File: src/rtl/regime_scan_ctrl_if.sv
// Handshake bundle for regime_scan_ctrl: word/value input side, run-length result side.
// master = producer/consumer driving the scanner, slave = the scanner itself.
interface regime_scan_ctrl_if #(
    parameter int N     = 16,
    parameter int CHUNK = 4
);
    localparam int NCH = N / CHUNK;
    localparam int W   = $clog2(N + 1);
    localparam int SW  = $clog2(NCH + 1);

    logic          in_valid;
    logic          in_ready;
    logic [N-1:0]  bits;
    logic          val;
    logic          flush;
    logic          out_valid;
    logic          out_ready;
    logic [W-1:0]  run_len;
    logic          all_set;
    logic [SW-1:0] scan_cycles;

    modport master (
        output in_valid, bits, val, flush, out_ready,
        input  in_ready, out_valid, run_len, all_set, scan_cycles
    );

    modport slave (
        input  in_valid, bits, val, flush, out_ready,
        output in_ready, out_valid, run_len, all_set, scan_cycles
    );
endinterface

File: src/rtl/regime_scan_ctrl.sv
// Multi-cycle leading-run counter for posit regime decode, CHUNK bits per SCAN cycle.
// Define REGIME_SCAN_BACK2BACK_EN to accept the next word in DONE and skip the IDLE bubble.
module regime_scan_ctrl #(
    parameter int N     = 16,
    parameter int CHUNK = 4
) (
    input  logic              clk,
    input  logic              rst_n,
    regime_scan_ctrl_if.slave bus
);
    localparam int NCH = N / CHUNK;
    localparam int W   = $clog2(N + 1);
    localparam int SW  = $clog2(NCH + 1);
    localparam int CW  = $clog2(CHUNK + 1);
    localparam int CIW = (NCH > 1) ? $clog2(NCH) : 1;

    typedef enum logic [1:0] {
        IDLE,
        SCAN,
        DONE
    } state_t;

    state_t         state;
    state_t         state_d;

    logic [N-1:0]   sh;
    logic           v_q;
    logic [W-1:0]   cnt;
    logic [CIW-1:0] ci;
    logic [W-1:0]   run_len_q;
    logic           all_set_q;
    logic [SW-1:0]  scan_cycles_q;

    logic [CHUNK-1:0] match;
    logic [CW-1:0]    r;
    logic             run_open;
    logic [W-1:0]     cnt_end;
    logic             last_chunk;
    logic             scan_more;
    logic             scan_end;
    logic             load;

    // Bits equal to v_q become 1, so the run is the count of leading ones in match.
    always_comb begin
        match    = sh[N-1 -: CHUNK] ^ {CHUNK{~v_q}};
        r        = '0;
        run_open = 1'b1;
        for (int i = CHUNK - 1; i >= 0; i--) begin
            if (run_open && match[i]) begin
                r = r + CW'(1);
            end else begin
                run_open = 1'b0;
            end
        end
    end

    assign last_chunk = (ci == CIW'(NCH - 1));
    assign scan_more  = (state == SCAN) && (r == CW'(CHUNK)) && !last_chunk;
    assign scan_end   = (state == SCAN) && !scan_more;
    assign cnt_end    = cnt + W'(r);
    assign load       = bus.in_valid && bus.in_ready && !bus.flush;

    always_ff @(posedge clk or negedge rst_n) begin
        if (!rst_n) begin
            state <= IDLE;
        end else begin
            state <= state_d;
        end
    end

    // in_ready is held low while reset is asserted even though state already reads IDLE.
    always_comb begin
        state_d       = state;
        bus.in_ready  = 1'b0;
        bus.out_valid = (state == DONE);

        if (rst_n) begin
            case (state)
                IDLE:    bus.in_ready = 1'b1;
`ifdef REGIME_SCAN_BACK2BACK_EN
                DONE:    bus.in_ready = bus.out_ready && !bus.flush;
`endif
                default: bus.in_ready = 1'b0;
            endcase
        end

        if (bus.flush) begin
            state_d = IDLE;
        end else begin
            case (state)
                IDLE: begin
                    if (load) begin
                        state_d = SCAN;
                    end
                end
                SCAN: begin
                    if (scan_end) begin
                        state_d = DONE;
                    end
                end
                DONE: begin
                    if (bus.out_ready) begin
                        state_d = load ? SCAN : IDLE;
                    end
                end
                default: state_d = IDLE;
            endcase
        end
    end

    // Result registers only move when a scan completes, so they stay frozen through backpressure.
    always_ff @(posedge clk or negedge rst_n) begin
        if (!rst_n) begin
            sh            <= '0;
            v_q           <= 1'b0;
            cnt           <= '0;
            ci            <= '0;
            run_len_q     <= '0;
            all_set_q     <= 1'b0;
            scan_cycles_q <= '0;
        end else if (load) begin
            sh  <= bus.bits;
            v_q <= bus.val;
            cnt <= '0;
            ci  <= '0;
        end else if (!bus.flush && scan_more) begin
            cnt <= cnt + W'(CHUNK);
            sh  <= sh << CHUNK;
            ci  <= ci + CIW'(1);
        end else if (!bus.flush && scan_end) begin
            cnt           <= cnt_end;
            run_len_q     <= cnt_end;
            all_set_q     <= (cnt_end == W'(N));
            scan_cycles_q <= SW'(ci) + SW'(1);
        end
    end

    assign bus.run_len     = run_len_q;
    assign bus.all_set     = all_set_q;
    assign bus.scan_cycles = scan_cycles_q;
endmodule

File: src/flat_wrapper.sv
// flat-port wrapper written by rule: the top's interface ports become plain ports
module regime_scan_ctrl_flat 
#(
    parameter int N     = 16,
    parameter int CHUNK = 4
)
  (clk, rst_n, bus_in_valid, bus_bits, bus_val, bus_flush, bus_out_ready, bus_in_ready, bus_out_valid, bus_run_len, bus_all_set, bus_scan_cycles);
  regime_scan_ctrl_if #(.N(N), .CHUNK(CHUNK)) bus_i ();
  input  logic clk;
  input  logic rst_n;
  input wire logic [$bits(bus_i.in_valid)-1:0] bus_in_valid;
  input wire logic [$bits(bus_i.bits)-1:0] bus_bits;
  input wire logic [$bits(bus_i.val)-1:0] bus_val;
  input wire logic [$bits(bus_i.flush)-1:0] bus_flush;
  input wire logic [$bits(bus_i.out_ready)-1:0] bus_out_ready;
  output wire logic [$bits(bus_i.in_ready)-1:0] bus_in_ready;
  output wire logic [$bits(bus_i.out_valid)-1:0] bus_out_valid;
  output wire logic [$bits(bus_i.run_len)-1:0] bus_run_len;
  output wire logic [$bits(bus_i.all_set)-1:0] bus_all_set;
  output wire logic [$bits(bus_i.scan_cycles)-1:0] bus_scan_cycles;
  assign bus_i.in_valid = bus_in_valid;
  assign bus_i.bits = bus_bits;
  assign bus_i.val = bus_val;
  assign bus_i.flush = bus_flush;
  assign bus_i.out_ready = bus_out_ready;
  assign bus_in_ready = bus_i.in_ready;
  assign bus_out_valid = bus_i.out_valid;
  assign bus_run_len = bus_i.run_len;
  assign bus_all_set = bus_i.all_set;
  assign bus_scan_cycles = bus_i.scan_cycles;
  regime_scan_ctrl #(.N(N), .CHUNK(CHUNK)) u_core (.clk(clk), .rst_n(rst_n), .bus(bus_i));
endmodule
File: config.mk
export PLATFORM = ihp-sg13g2
export DESIGN_NAME = regime_scan_ctrl_flat
export DESIGN_NICKNAME = d
export VERILOG_FILES = /design/src/rtl/regime_scan_ctrl_if.sv /design/src/rtl/regime_scan_ctrl.sv /design/src/flat_wrapper.sv
export SDC_FILE = /design/constraint.sdc
export NUM_CORES = 1
export LEC_CHECK = 0
export ABC_AREA = 1
export BUFFER_PORTS_ARGS = -buffer_cell sg13g2_buf_2
export CELL_PAD_IN_SITES_DETAIL_PLACEMENT = 1
export CELL_PAD_IN_SITES_GLOBAL_PLACEMENT = 2
export CORE_AREA = 17 17 103 127
export DETAILED_ROUTE_END_ITERATION = 8
export DIE_AREA = 0 0 120 144
export PLACE_DENSITY = 0.77
export REMOVE_ABC_BUFFERS = 1
export SKIP_CTS_REPAIR_TIMING = 1
export SYNTH_ARGS = -nofsm -noshare
export SYNTH_HDL_FRONTEND = slang
export SYNTH_SLANG_ARGS = --single-unit
File: constraint.sdc
create_clock -name clk -period 1.6 [get_ports clk]
set_input_delay 0.16 -clock clk [delete_from_list [all_inputs] [get_ports clk]]
set_output_delay 0.16 -clock clk [all_outputs]
set_load 0.05 [all_outputs]
# Word level (Yosys, flattened, before mapping)
# Cells that the tools add are included.
[classes] shift=0 n_mul=0 div=0 n_reduce_logical=18 eq_ne=8 add_sub_neg=7 bitwise_logic=4 order_cmp=0 n_mux=22
[ops] cell="$mux W16" count=2
[ops] cell="$mux W5" count=3
[ops] cell="$mux W2" count=6
[ops] cell="$logic_and A1 B1 Y1" count=10
[ops] cell="$add A3 B1 Y3 const B" count=3
[ops] cell="$mux W3" count=3
[ops] cell="$mux W1" count=7
[ops] cell="$ne A3 B2 Y1 const B" count=2
[ops] cell="$pmux W2 S3" count=1
[ops] cell="$reduce_and A3 Y1" count=2
[ops] cell="$add A5 B3 Y5" count=1
[ops] cell="$add A5 B3 Y5 const B" count=1
[ops] cell="$eq A5 B5 Y1 const B" count=1
[ops] cell="$eq A2 B2 Y1 const B" count=2
[ops] cell="$xor A4 B4 Y4" count=1
[ops] cell="$add A2 B1 Y3 const B" count=1
[ops] cell="$eq A3 B3 Y1 const B" count=1
[ops] cell="$logic_not A1 Y1" count=3
[ops] cell="$ne A3 B3 Y1 const B" count=1
[ops] cell="$not A1 Y1" count=3
[ops] cell="$reduce_bool A3 Y1" count=1
[ops] cell="$add A2 B1 Y2 const B" count=1
[ops] cell="$eq A2 B1 Y1 const B" count=1
[ops] cell="$logic_not A2 Y1" count=1
[ops] cell="$reduce_bool A2 Y1" count=1
[word_totals] romBits=0 output_inout_bits=11 elab_cells=67 register_bits=35 memories=0 ramBits=0 latch_bits=0

# Depth between registers and ports, before layout
# Gate-level depths: netlist of run 1.
[depth] word_depth=18 ltp_mapped=15 mapped_depth_nobuf=15

# Worst setup path after synthesis of run 1
# No wires, ideal clock.
[synth_path] path_kind="register -> register" startpoint="register u_core.v_q" endpoint="register u_core.all_set_q, in the netlist u_core.bus.all_set" required_ns=1.482 stages_incl_launch_ff=12 synth_period_minus_slack_ns=1.253 setup_slack_ns=0.347 setup_time_ns=0.118 arrival_time_ns=1.136 path_cell_list="dfrbpq_1 > nand3_1 > nand2_2 > nand3_1 > nand2_2 > nand2_1 > a21oi_2 > xor2_1 > nand3_1 > nor2_1 > nand3_1 > nand2_1"
[synth_between] elab_chain_len=16 elab_cells_between_ends=26 classes_between="add/sub (4); eq/ne (2); mux (7); bitwise (3); reduce/logical (10)"
[synth_rtl] element="from (decl)" line_no="regime_scan_ctrl.sv:27" text="logic v_q;"
[synth_rtl] element="from (signal assigned)" line_no="regime_scan_ctrl.sv:123" text="v_q <= bus.val;"
[synth_rtl] element="$not A1 Y1 *" line_no="regime_scan_ctrl.sv:45" text="match = sh[N-1 -: CHUNK] ^ {CHUNK{~v_q}};"
[synth_rtl] element="$xor A4 B4 Y4 *" line_no="regime_scan_ctrl.sv:45"
[synth_rtl] element="$mux W1" line_no="regime_scan_ctrl.sv:49" text="if (run_open && match[i]) begin"
[synth_rtl] element="$add A3 B1 Y3 or $logic_and A1 B1 Y1 (tied branches)" line_no="regime_scan_ctrl.sv:50, regime_scan_ctrl.sv:49"
[synth_rtl] element="$mux W3 or $mux W1 (tied branches)" line_no="regime_scan_ctrl.sv:49"
[synth_rtl] element="$add A3 B1 Y3 or $logic_and A1 B1 Y1 (tied branches)" line_no="regime_scan_ctrl.sv:50, regime_scan_ctrl.sv:49"
[synth_rtl] element="$mux W3 or $mux W1 (tied branches)" line_no="regime_scan_ctrl.sv:49"
[synth_rtl] element="$add A3 B1 Y3 or $logic_and A1 B1 Y1 (tied branches)" line_no="regime_scan_ctrl.sv:50, regime_scan_ctrl.sv:49"
[synth_rtl] element="$mux W3 *" line_no="regime_scan_ctrl.sv:49"
[synth_rtl] element="parallel branches: the longest is 7 deep, another holds $add A5 B3 Y5"
[synth_rtl] element="to (signal assigned)" line_no="regime_scan_ctrl.sv:133" text="all_set_q <= (cnt_end == W'(N));"
[synth_rtl] element="to (decl)" line_no="regime_scan_ctrl.sv:31" text="logic all_set_q;"
# Mark *: on every way between the ends.
# A chain may end at the register's enable or synchronous reset.

# Worst setup path in the final report of run 1
# Same ends and word-level chain as after synthesis.

==> results of run 1 <==
[cells in the mapped netlist]
cell,number
nor2b_1,4
xor2_1,2
nand2b_2,1
a21o_1,1
and3_1,1
nor2_1,8
nand3_1,20
nand2_1,39
inv_1,27
inv_2,2
a21oi_1,3
o21ai_1,22
a21oi_2,1
buf_2,1
nand2b_1,3
buf_1,2
nand2_2,5
mux2_1,3
dfrbpq_1,35
a22oi_1,8
xnor2_1,5
buf_4,1
nor2_2,2
nor3_1,3
[final cells by class]
class / instances / area share (%)
timing repair buffer: 48 / 11.4
multi-input combinational: 131 / 33.3
sequential: 35 / 46.7
clock inverter: 5 / 0.741
clock buffer: 9 / 3.56
inverter: 29 / 4.40
[registers in the layout (all words and copies together), names as in the netlist]
name,flops
u_core.sh,16
u_core.bus.run_len,5
u_core.state,2
u_core.cnt,5
u_core.bus.scan_cycles,3
u_core.v_q,1
u_core.bus.all_set,1
u_core.ci,2
[critical path, cell delays in order (launching register included)]
cell,delay [ns]
dfrbpq_1,0.22
nor2_1,0.10
nand2b_2,0.07
nand2_1,0.06
nand3_1,0.09
buf_4,0.10
a21oi_1,0.11
o21ai_1,0.09
nand2_1,0.06
nand2_2,0.07
nand2b_1,0.05
nand2_1,0.08
nor2_1,0.09
nand3_1,0.08
nand2_1,0.04
[worst max path at each step]
stage | endpoint | startpoint | slack, ns | depth (start not counted)
after detailed placement | u_core.bus.all_set | u_core.v_q | 0.17 | 11
final | u_core.bus.all_set | u_core.v_q | 0.18 | 14
after global placement | u_core.bus.all_set | u_core.v_q | 0.20 | 11
after global routing | u_core.bus.all_set | u_core.v_q | -0.02 | 12
after floorplan | u_core.ci[0] | u_core.v_q | 0.25 | 9
after CTS | u_core.bus.all_set | u_core.v_q | 0.12 | 12
[per-stage QoR]
step / setup WS (ns) / std cells / hold WS [ns] / total power, uW
after CTS: 0.117 / 255 / 0.101 / 2880
after detailed placement: 0.165 / 241 / 0.285 / 2440
after floorplan: 0.251 / 195 / 0.241 / 2220
after global routing: -0.0205 / 257 / 0.0923 / 3040
final: 0.177 / 257 / 0.106 / 2870
after global placement: 0.197 / 241 / 0.281 / 2430
[power groups by stage]
stage	logic (uW)	clock network, uW	registers, uW
finish	782	432	1660
global route	870	490	1680
CTS	772	448	1660
detailed placement	765	0	1680
global placement	757	0	1670
floorplan	431	0	1790
[logic make-up after synthesis]
kind of cell | Yosys count | synth area share, %
and+or+nand+nor | 86 | 22.9
AOI/OAI and AO/OA | 35 | 10.9
DFF | 35 | 54.8
buffers and inverters | 33 | 6.38
xor gates and xnor gates | 7 | 3.25
muxes | 3 | 1.74
[metal layers]
layer,wire [um],up-vias,part of all wire [%],global-route usage (%)
Metal2,3320,618,57,12.6
Metal5,0,-,0,0
Metal1,-,789,-,-
Metal3,2450,6,42,7.59
Metal4,22,0,0.38,0
==> flow_summary_export.csv, run 1 <==
group,metric,value,unit
outcome,status,"complete, no violations",
power_and_ir_drop,pwr-share-clk,15.0,%
worst_setup_path,start_kind,"flop",
hold_path,startpoint_of_the_most_critical_hold_path,"bus_bits[2]",
worst_setup_path,timing.critical_path.to_type,"flop",
sta,hold_viol_final,0,
route,post-route-drc-count,0,
global_routing,grt_pass1_wl,9.40,mm
power_and_ir_drop,switching_share,28.0,%
route,wl,5.78,mm
final_layout,drive_gt1_share,22.2,%
power_and_ir_drop,internal-power,2070,uW
final_layout,multi_input_comb_area,1220,um^2
route,route.detailed.vias_per_inst,5.50,
floorplan,dieWidth,120,um
sta,max_freq,703,MHz
global_routing,via_count_of_the_first_global_routing_pass,1534,
power_and_ir_drop,power.static_leakage,0.328,uW
global_routing,grt_start_max_net_pins,9,
place,routabilityCongestion,0.476,
yosys,ys.warnings.count,1,
final_layout,leading_cell_types_in_the_layout_fill_and_taps_excluded,"39 x nand2_1, 35 x dfrbpq_1, 34 x buf_2",
worst_setup_path,r2r_start,"u_core.v_q",
yosys,yosys.area.top_type_share,54.8,%
floorplan,core_region_area,9040,um^2
worst_setup_path,setup.reg_to_reg.worst_slack,0.18,ns
yosys,synthesized_area_per_cell,15.7,um^2
final_layout,nets,276,
sta,worst-slew-pin-transition,0.237,ns
global_routing,overflow,0,
clock_network,cts_inserted_buffers,9,
final_layout,most_common_cell_after_layout_fill_and_taps_aside,"nand2_1",
yosys,synth-seq-area-share,54.8,%
floorplan,nWellTaps,0,
floorplan,initial_utilization,34.6,%
final_layout,utilization,40.6,%
yosys,postSynthCellCount,199,
sta,final.setup_skew,0.00534,ns
place,port_buffers,32,
yosys,post-synth-top-area-cell,"dfrbpq_1",
floorplan,dieHeight,144,um
yosys,largest_cells_by_area_after_synthesis,"dfrbpq_1 55%, nand2_1 9.0%, o21ai_1 6.4%",
power_and_ir_drop,sequentialPowerShare,57.7,%
worst_setup_path,crit_arrival,1.53,ns
power_and_ir_drop,power_frac_comb,27.2,%
worst_setup_path,ff2ff_path_depth,14,
floorplan,rows,28,
clock_network,cts.path.max_buffers,2,
clock_network,tritoncts,"done",
sta,report.final.slew_viol_count,0,
clock_network,clk_transition_reported_paths,0.04,ns
global_routing,grt_antenna_before_repair,0,
job,max_cap_viols,0,
worst_setup_path,crit_type,"flop to flop",
route,route.detailed.wl_per_inst,22.5,um
route,vias,1413,
sta,finalCritPeriodShare,88.9,%
yosys,ff_latch_count_synth,35,
worst_setup_path,worst_r2r_endpoint,"u_core.bus.all_set",
worst_setup_path,critPathRequiredTime,1.71,ns
final_layout,fill_cell_total_of_the_finished_layout,660,
hold_path,hold_depth,3,
sta,drv_fanout,0,
worst_setup_path,crit_path_max_fanout,5,
place,hpwl,4.53,mm
global_routing,gr-usage-all-layers,4.94,%
floorplan,die_area,17300,um^2
sta,fin_tns_setup,0,ns
floorplan,floorplan.io_pins,33,
final_layout,antenna-diode-count,0,
yosys,syn_area,3130,um^2
sta,layout_min_cycle_time,1.42,ns
sta,slew_headroom,90.5,%
sta,finalSetupViolCount,0,
final_layout,layout_overhead_on_the_synthesized_area,17.5,%
power_and_ir_drop,ir_drop,4760,uV
clock_network,clkSinkCount,35,
yosys,yosysUniqueCellTypes,24,
power_and_ir_drop,switching_power,803,uW
route,detailed_router_iteration_count_before_antenna_repair,4,
power_and_ir_drop,power-per-cell-area,781,nW/um^2
clock_network,h-tree-depth,3,
clock_network,worstSkewPairLatency,0.23,ns
clock_network,cts_root_buffer,"buf_4",
hold_path,hold_path_class,"input pin to flop",
hold_path,worst_hold_path.endpoint,"u_core.sh[2]",
route,antenna_left,0,
place,placedInstanceArea,3490,um^2
route,drt-initial-drc-count,48,
final_layout,final_area,3670,um^2
final_layout,sequential_area,1710,um^2
No activity file was read; power rests on OpenSTA's default activity.
==> run 2: changes to the inputs <==
--- a/config.mk
+++ b/config.mk
@@ -5,14 +5,14 @@
 export SDC_FILE = /design/constraint.sdc
 export NUM_CORES = 1
 export LEC_CHECK = 0
-export ABC_AREA = 1
 export BUFFER_PORTS_ARGS = -buffer_cell sg13g2_buf_2
 export CELL_PAD_IN_SITES_DETAIL_PLACEMENT = 1
 export CELL_PAD_IN_SITES_GLOBAL_PLACEMENT = 2
-export CORE_AREA = 17 17 103 127
+export CORE_AREA = 17 17 109 135
+export CTS_CLUSTER_SIZE = 8
 export DETAILED_ROUTE_END_ITERATION = 8
-export DIE_AREA = 0 0 120 144
-export PLACE_DENSITY = 0.77
+export DIE_AREA = 0 0 126 152
+export PLACE_DENSITY = 0.73
 export REMOVE_ABC_BUFFERS = 1
 export SKIP_CTS_REPAIR_TIMING = 1
 export SYNTH_ARGS = -nofsm -noshare
==> constraint.sdc (replaced) <==
create_clock -name clk -period 1.38 [get_ports clk]
set_input_delay 0.138 -clock clk [delete_from_list [all_inputs] [get_ports clk]]
set_output_delay 0.138 -clock clk [all_outputs]
set_load 0.05 [all_outputs]
==> flow_summary_export.csv, run 2 <==
group,metric,value,unit
final_layout,nets,277,
route,route.detailed.vias_per_inst,6.01,
outcome,status,"complete, no violations",
global_routing,grt_busiest_layer,"Metal2",
route,antenna_left,0,
sta,final.setup_skew,0.00343,ns
global_routing,grt_pass1_wl,10.6,mm
final_layout,layout_overhead_on_the_synthesized_area,15.1,%
clock_network,clk_transition_reported_paths,0.04,ns
power_and_ir_drop,ir_drop,7260,uV
global_routing,metal4_usage,0,%
power_and_ir_drop,internal-power,2260,uW
yosys,yosysUniqueCellTypes,33,
power_and_ir_drop,pwr-share-clk,16.6,%
yosys,ys.warnings.count,1,
yosys,largest_family_of_logic_cells_by_synthesized_area,"simple AND/OR/NAND/NOR gates",
global_routing,overflow,0,
sta,fin_ws,0.0951,ns
route,post-route-drc-count,0,
power_and_ir_drop,switching_power,742,uW
clock_network,h-tree-depth,3,
yosys,ys_top_cells_by_count,"35 x dfrbpq_1, 29 x mux2_1, 21 x o21ai_1, 15 x nand2_1, 9 x nor2_1",
clock_network,tritoncts,"done",
global_routing,gr-usage-metal3,7.82,%
floorplan,floorplan.io_pins,33,
global_routing,grt_antenna_before_repair,0,
sta,hold_viol_final,0,
power_and_ir_drop,sequentialPowerShare,59.0,%
clock_network,worstSkewPairLatency,0.23,ns
yosys,compound_cell_area_share_of_the_yosys_netlist,11.4,%
sta,slew_headroom,90.7,%
final_layout,largest_register_ff_count,16,
place,port_buffers,32,
sta,worst-slew-pin-transition,0.232,ns
place,hpwl,4.92,mm
yosys,xor_xnor_share_of_the_synthesized_area,2.42,%
hold_path,hold_path_class,"input pin to flop",
clock_network,cts_root_buffer,"buf_4",
sta,report.final.slew_viol_count,0,
sta,finalSetupViolCount,0,
yosys,post-synth-top-area-cell,"dfrbpq_1",
final_layout,final_area,4140,um^2
global_routing,via_count_of_the_first_global_routing_pass,1762,
final_layout,most_common_cell_after_layout_fill_and_taps_aside,"buf_2",
yosys,yosys.area.top_type_share,47.7,%
floorplan,dieWidth,126,um
worst_setup_path,crit_arrival,1.40,ns
floorplan,dieHeight,152,um
yosys,postSynthCellCount,196,
job,max_cap_viols,0,
power_and_ir_drop,switching_share,24.7,%
place,preCtsSetupSlack,-0.00639,ns
final_layout,finalNonFillerCells,258,
yosys,synthesized_area_per_cell,18.3,um^2
yosys,synth.most_common_cell,"dfrbpq_1",
global_routing,gr-usage-all-layers,4.95,%
yosys,ff_latch_count_synth,35,
clock_network,clkSinkCount,35,
worst_setup_path,critPathRequiredTime,1.49,ns
final_layout,top_register,"u_core.sh",
final_layout,leading_cell_types_in_the_layout_fill_and_taps_excluded,"35 x buf_2, 30 x dfrbpq_1, 29 x mux2_1",
clock_network,cts_inserted_buffers,9,
route,drt-initial-drc-count,39,
yosys,syn_area,3600,um^2
sta,setup_repair_after_global_routing_missed_its_margin,"yes",
final_layout,antenna-diode-count,0,
final_layout,multi_input_comb_area,1690,um^2
yosys,largest_cells_by_area_after_synthesis,"dfrbpq_1 48%, mux2_1 15%, o21ai_1 5.3%",
worst_setup_path,crit_path_max_fanout,8,
sta,drv_fanout,0,
yosys,synth_simple_gate_area_share,16.9,%
place,placedInstanceArea,3910,um^2
route,route.detailed.wl_per_inst,24.4,um
global_routing,grt_use_metal2,12.5,%
floorplan,core_region_area,10400,um^2
clock_network,cts.path.max_buffers,2,
floorplan,initial_utilization,34.6,%
global_routing,grt_start_max_net_pins,9,
power_and_ir_drop,power_frac_comb,24.5,%
floorplan,nWellTaps,0,
sta,finalCritPeriodShare,93.1,%
place,placed_insts,241,
final_layout,sequential_area,1720,um^2
yosys,synth.area.mux_share,15.7,%
floorplan,die_area,19200,um^2
worst_setup_path,timing.critical_path.to_type,"flop",
final_layout,drive_gt1_share,25.2,%
floorplan,rows,30,
route,wl,6.30,mm
yosys,synth-seq-area-share,47.7,%
power_and_ir_drop,power.static_leakage,0.389,uW
worst_setup_path,start_kind,"flop",
yosys,dominantRegCellSynth,"dfrbpq_1",
route,vias,1551,
route,detailed_router_iteration_count_before_antenna_repair,4,
sta,max_freq,778,MHz
sta,layout_min_cycle_time,1.28,ns
place,routabilityCongestion,0.510,
worst_setup_path,crit_type,"flop to flop",
power_and_ir_drop,power-per-cell-area,725,nW/um^2
final_layout,fill_cell_total_of_the_finished_layout,729,
## run 2: cell families after synthesis
family                    count (synthesis)
and+or+nand+nor                          66
AOI/OAI and AO/OA                        40
DFF                                      35
muxes                                    31
buffers and inverters                    18
xor gates and xnor gates                  6
## run 2: worst paths after layout
kind                       slack [ns]  depth (start not counted)                  start               endpoint
max                               0.1                          6          u_core.sh[15]           u_core.sh[6]
min reg2reg                      0.28                          2  u_core.bus.run_len[1]  u_core.bus.run_len[1]
max in group asynchronous        0.76                          3                  rst_n           u_core.sh[3]
min in group asynchronous        0.11                          1                  rst_n        u_core.state[1]
min                              0.07                          3            bus_bits[0]           u_core.sh[0]
max reg2reg                       0.1                          6          u_core.sh[15]           u_core.sh[6]
## run 2: layout make-up
cell class | count | area share [%]
multi-input combinational | 143 | 40.8
timing repair buffer | 60 | 13.0
clock buffer | 9 | 3.16
sequential | 35 | 41.6
inverter | 6 | 0.833
clock inverter | 5 | 0.657
## run 2: power groups by stage
stage               clock, uW  sequential (uW)  combinational (uW)
floorplan                   0             1870                 372
global placement            0             1770                 709
detailed placement          0             1780                 709
CTS                       507             1760                 715
global route              557             1790                 811
finish                    497             1770                 735
## run 2: worst max-delay path, cell delays in order (launching register included)
cell and delay, ns:
dfrbpq_2 0.22, nor4_1 0.17, mux2_2 0.18, and3_1 0.17
buf_4 0.15, mux2_1 0.17, mux2_1 0.11
## run 2: per-stage QoR
step	setup TNS (ns)	power, uW	hold WS (ns)	utilization, %
2_1_floorplan	-4.26	2250	0.234	-
3_3_place_gp	0	2480	0.271	37.6
3_5_place_dp	-0.00639	2480	0.278	37.6
4_1_cts	-0.0252	2980	0.0668	39.2
5_1_grt	-0.0149	3160	0.0512	39.8
6_report	0	3000	0.0697	39.8
## run 2: routing by layer
| metal | wire, um | up-vias |
|---|---|---|
| Metal2 | 3590 | 705 |
| Metal3 | 2700 | 8 |
| Metal5 | 0 | - |
| Metal4 | 19 | 0 |
| Metal1 | - | 838 |
==> run 3: changes to the inputs <==
--- a/config.mk
+++ b/config.mk
@@ -5,14 +5,14 @@
 export SDC_FILE = /design/constraint.sdc
 export NUM_CORES = 1
 export LEC_CHECK = 0
-export BUFFER_PORTS_ARGS = -buffer_cell sg13g2_buf_2
+export BUFFER_PORTS_ARGS = -buffer_cell sg13g2_buf_1
 export CELL_PAD_IN_SITES_DETAIL_PLACEMENT = 1
 export CELL_PAD_IN_SITES_GLOBAL_PLACEMENT = 2
-export CORE_AREA = 17 17 109 135
+export CORE_AREA = 17 17 101 146
 export CTS_CLUSTER_SIZE = 8
 export DETAILED_ROUTE_END_ITERATION = 8
-export DIE_AREA = 0 0 126 152
-export PLACE_DENSITY = 0.73
+export DIE_AREA = 0 0 118 163
+export PLACE_DENSITY_LB_ADDON = 0.2
 export REMOVE_ABC_BUFFERS = 1
 export SKIP_CTS_REPAIR_TIMING = 1
 export SYNTH_ARGS = -nofsm -noshare
==> flow_summary_export.csv, run 3 (same netlist as run 2, synthesis figures left out) <==
group,metric,value,unit
worst_setup_path,timing.critical_path.to_type,"flop",
floorplan,core_region_area,10400,um^2
outcome,status,"complete, no violations",
final_layout,largest_register_ff_count,16,
power_and_ir_drop,switching_power,784,uW
sta,worst-slew-pin-transition,0.232,ns
power_and_ir_drop,switching_share,25.4,%
final_layout,nets,293,
final_layout,antenna-diode-count,0,
clock_network,cts_root_buffer,"buf_4",
global_routing,grt_pass1_wl,11.1,mm
place,port_buffers,32,
power_and_ir_drop,power.static_leakage,0.380,uW
power_and_ir_drop,sequentialPowerShare,57.0,%
clock_network,tritoncts,"done",
sta,final.setup_skew,0.00572,ns
hold_path,hold_depth,3,
worst_setup_path,ff2ff_path_depth,7,
power_and_ir_drop,ir_drop,8510,uV
sta,hold_viol_final,0,
place,hpwl,5.54,mm
global_routing,overflow,0,
clock_network,clkSinkCount,35,
global_routing,via_count_of_the_first_global_routing_pass,1700,
floorplan,initial_utilization,34.5,%
route,route.detailed.wl_per_inst,26.3,um
place,routabilityCongestion,0.497,
floorplan,dieHeight,163,um
floorplan,rows,33,
final_layout,final_area,4280,um^2
route,route.detailed.vias_per_inst,6.01,
sta,fin_tns_setup,0,ns
power_and_ir_drop,fin_total_pwr,3080,uW
route,detailed_router_iteration_count_before_antenna_repair,4,
clock_network,cts.path.max_buffers,2,
clock_network,worstSkewPairLatency,0.23,ns
power_and_ir_drop,internal-power,2300,uW
final_layout,utilization,41.1,%
final_layout,leading_cell_types_in_the_layout_fill_and_taps_excluded,"63 x buf_1, 30 x dfrbpq_1, 29 x mux2_1",
sta,max_freq,757,MHz
worst_setup_path,critPathRequiredTime,1.47,ns
worst_setup_path,start_kind,"flop",
hold_path,hold_path_class,"input pin to flop",
final_layout,layout_overhead_on_the_synthesized_area,19.1,%
global_routing,grt_busiest_layer,"Metal2",
floorplan,floorplan.io_pins,33,
floorplan,dieWidth,118,um
route,post-route-drc-count,0,
floorplan,die_area,19200,um^2
sta,setup_repair_after_global_routing_missed_its_margin,"yes",
clock_network,clk_transition_reported_paths,0.04,ns
final_layout,most_common_cell_after_layout_fill_and_taps_aside,"buf_1",
sta,slew_headroom,90.7,%
clock_network,h-tree-depth,3,
power_and_ir_drop,pwr-share-clk,16.3,%
route,wl,7.21,mm
global_routing,gr-usage-all-layers,5.31,%
route,vias,1647,
clock_network,cts_inserted_buffers,9,
worst_setup_path,crit_type,"flop to flop",
global_routing,grt_antenna_before_repair,0,
global_routing,grt_start_max_net_pins,9,
job,max_cap_viols,0,
sta,drv_fanout,0,
sta,finalHoldWorstSlack,0.0679,ns
global_routing,metal4_usage,0.470,%
sta,report.final.slew_viol_count,0,
floorplan,nWellTaps,0,
route,drt-initial-drc-count,54,
sta,finalSetupViolCount,0,
power_and_ir_drop,power-per-cell-area,720,nW/um^2
route,antenna_left,0,
sta,layout_min_cycle_time,1.32,ns
worst_setup_path,crit_arrival,1.42,ns
final_layout,top_register,"u_core.sh",
worst_setup_path,crit_path_max_fanout,4,
sta,finalCritPeriodShare,95.7,%
place,placedInstanceArea,3930,um^2
power_and_ir_drop,power_frac_comb,26.7,%
global_routing,gr-usage-metal3,7.09,%
final_layout,drive_gt1_share,13.9,%
global_routing,grt_use_metal2,14.7,%
-- run 3: changes by cell type in the layout (fill, tap and decap cells not counted) --
cell,delta
and3_1,-1
and3_2,+1
buf_1,+42
buf_2,-31
buf_4,-1
buf_8,+6
inv_1,+1
inv_2,-1
nor3_1,+1
nor3_2,-1
-- run 3: cell type report --
class,instances,area (um^2)
Fill cell,737,6140
Inverter,6,32.7
Clock inverter,5,27.2
Timing Repair Buffer,76,688
Clock buffer,9,131
Multi-Input combinational cell,143,1680
Sequential cell,35,1720
-- run 3: worst paths after layout --
| path | startpoint | to | slack [ns] |
|---|---|---|---|
| hold / removal | bus_bits[1] | u_core.sh[1] | 0.07 |
| setup / recovery | u_core.v_q | u_core.bus.run_len[3] | 0.06 |
| min in group asynchronous | rst_n | u_core.sh[8] | 0.28 |
| max in group asynchronous | rst_n | u_core.cnt[3] | 0.54 |
| hold reg to reg | u_core.bus.run_len[1] | u_core.bus.run_len[1] | 0.29 |
| setup reg to reg | u_core.v_q | u_core.bus.run_len[3] | 0.06 |
-- run 3: layer usage --
metal,routed length [um],vias to the layer above
Metal5,0,-
Metal4,195,0
Metal3,2600,30
Metal2,4410,742
Metal1,-,875
-- run 3: power groups by stage --
stage | Clock [uW] | Sequential (uW) | Combinational (uW)
after CTS | 524 | 1750 | 737
after global placement | 0 | 1760 | 702
after global routing | 574 | 1780 | 906
after detailed placement | 0 | 1770 | 732
after floorplan | 0 | 1870 | 372
final | 502 | 1760 | 825
-- run 3: critical path: stages, from the launching register on --
cell,delay (ns)
dfrbpq_2,0.20
buf_4,0.08
or4_2,0.25
mux2_1,0.14
o21ai_1,0.13
nand3_1,0.15
xnor2_1,0.13
o21ai_1,0.10
-- run 3: through the flow --
stage / instances / setup slack [ns]
5_1_grt: 274 / -0.0489
4_1_cts: 259 / -0.0351
3_5_place_dp: 245 / -0.0122
6_report: 274 / 0.0593
3_3_place_gp: 245 / 0.0509
2_1_floorplan: 184 / -0.231
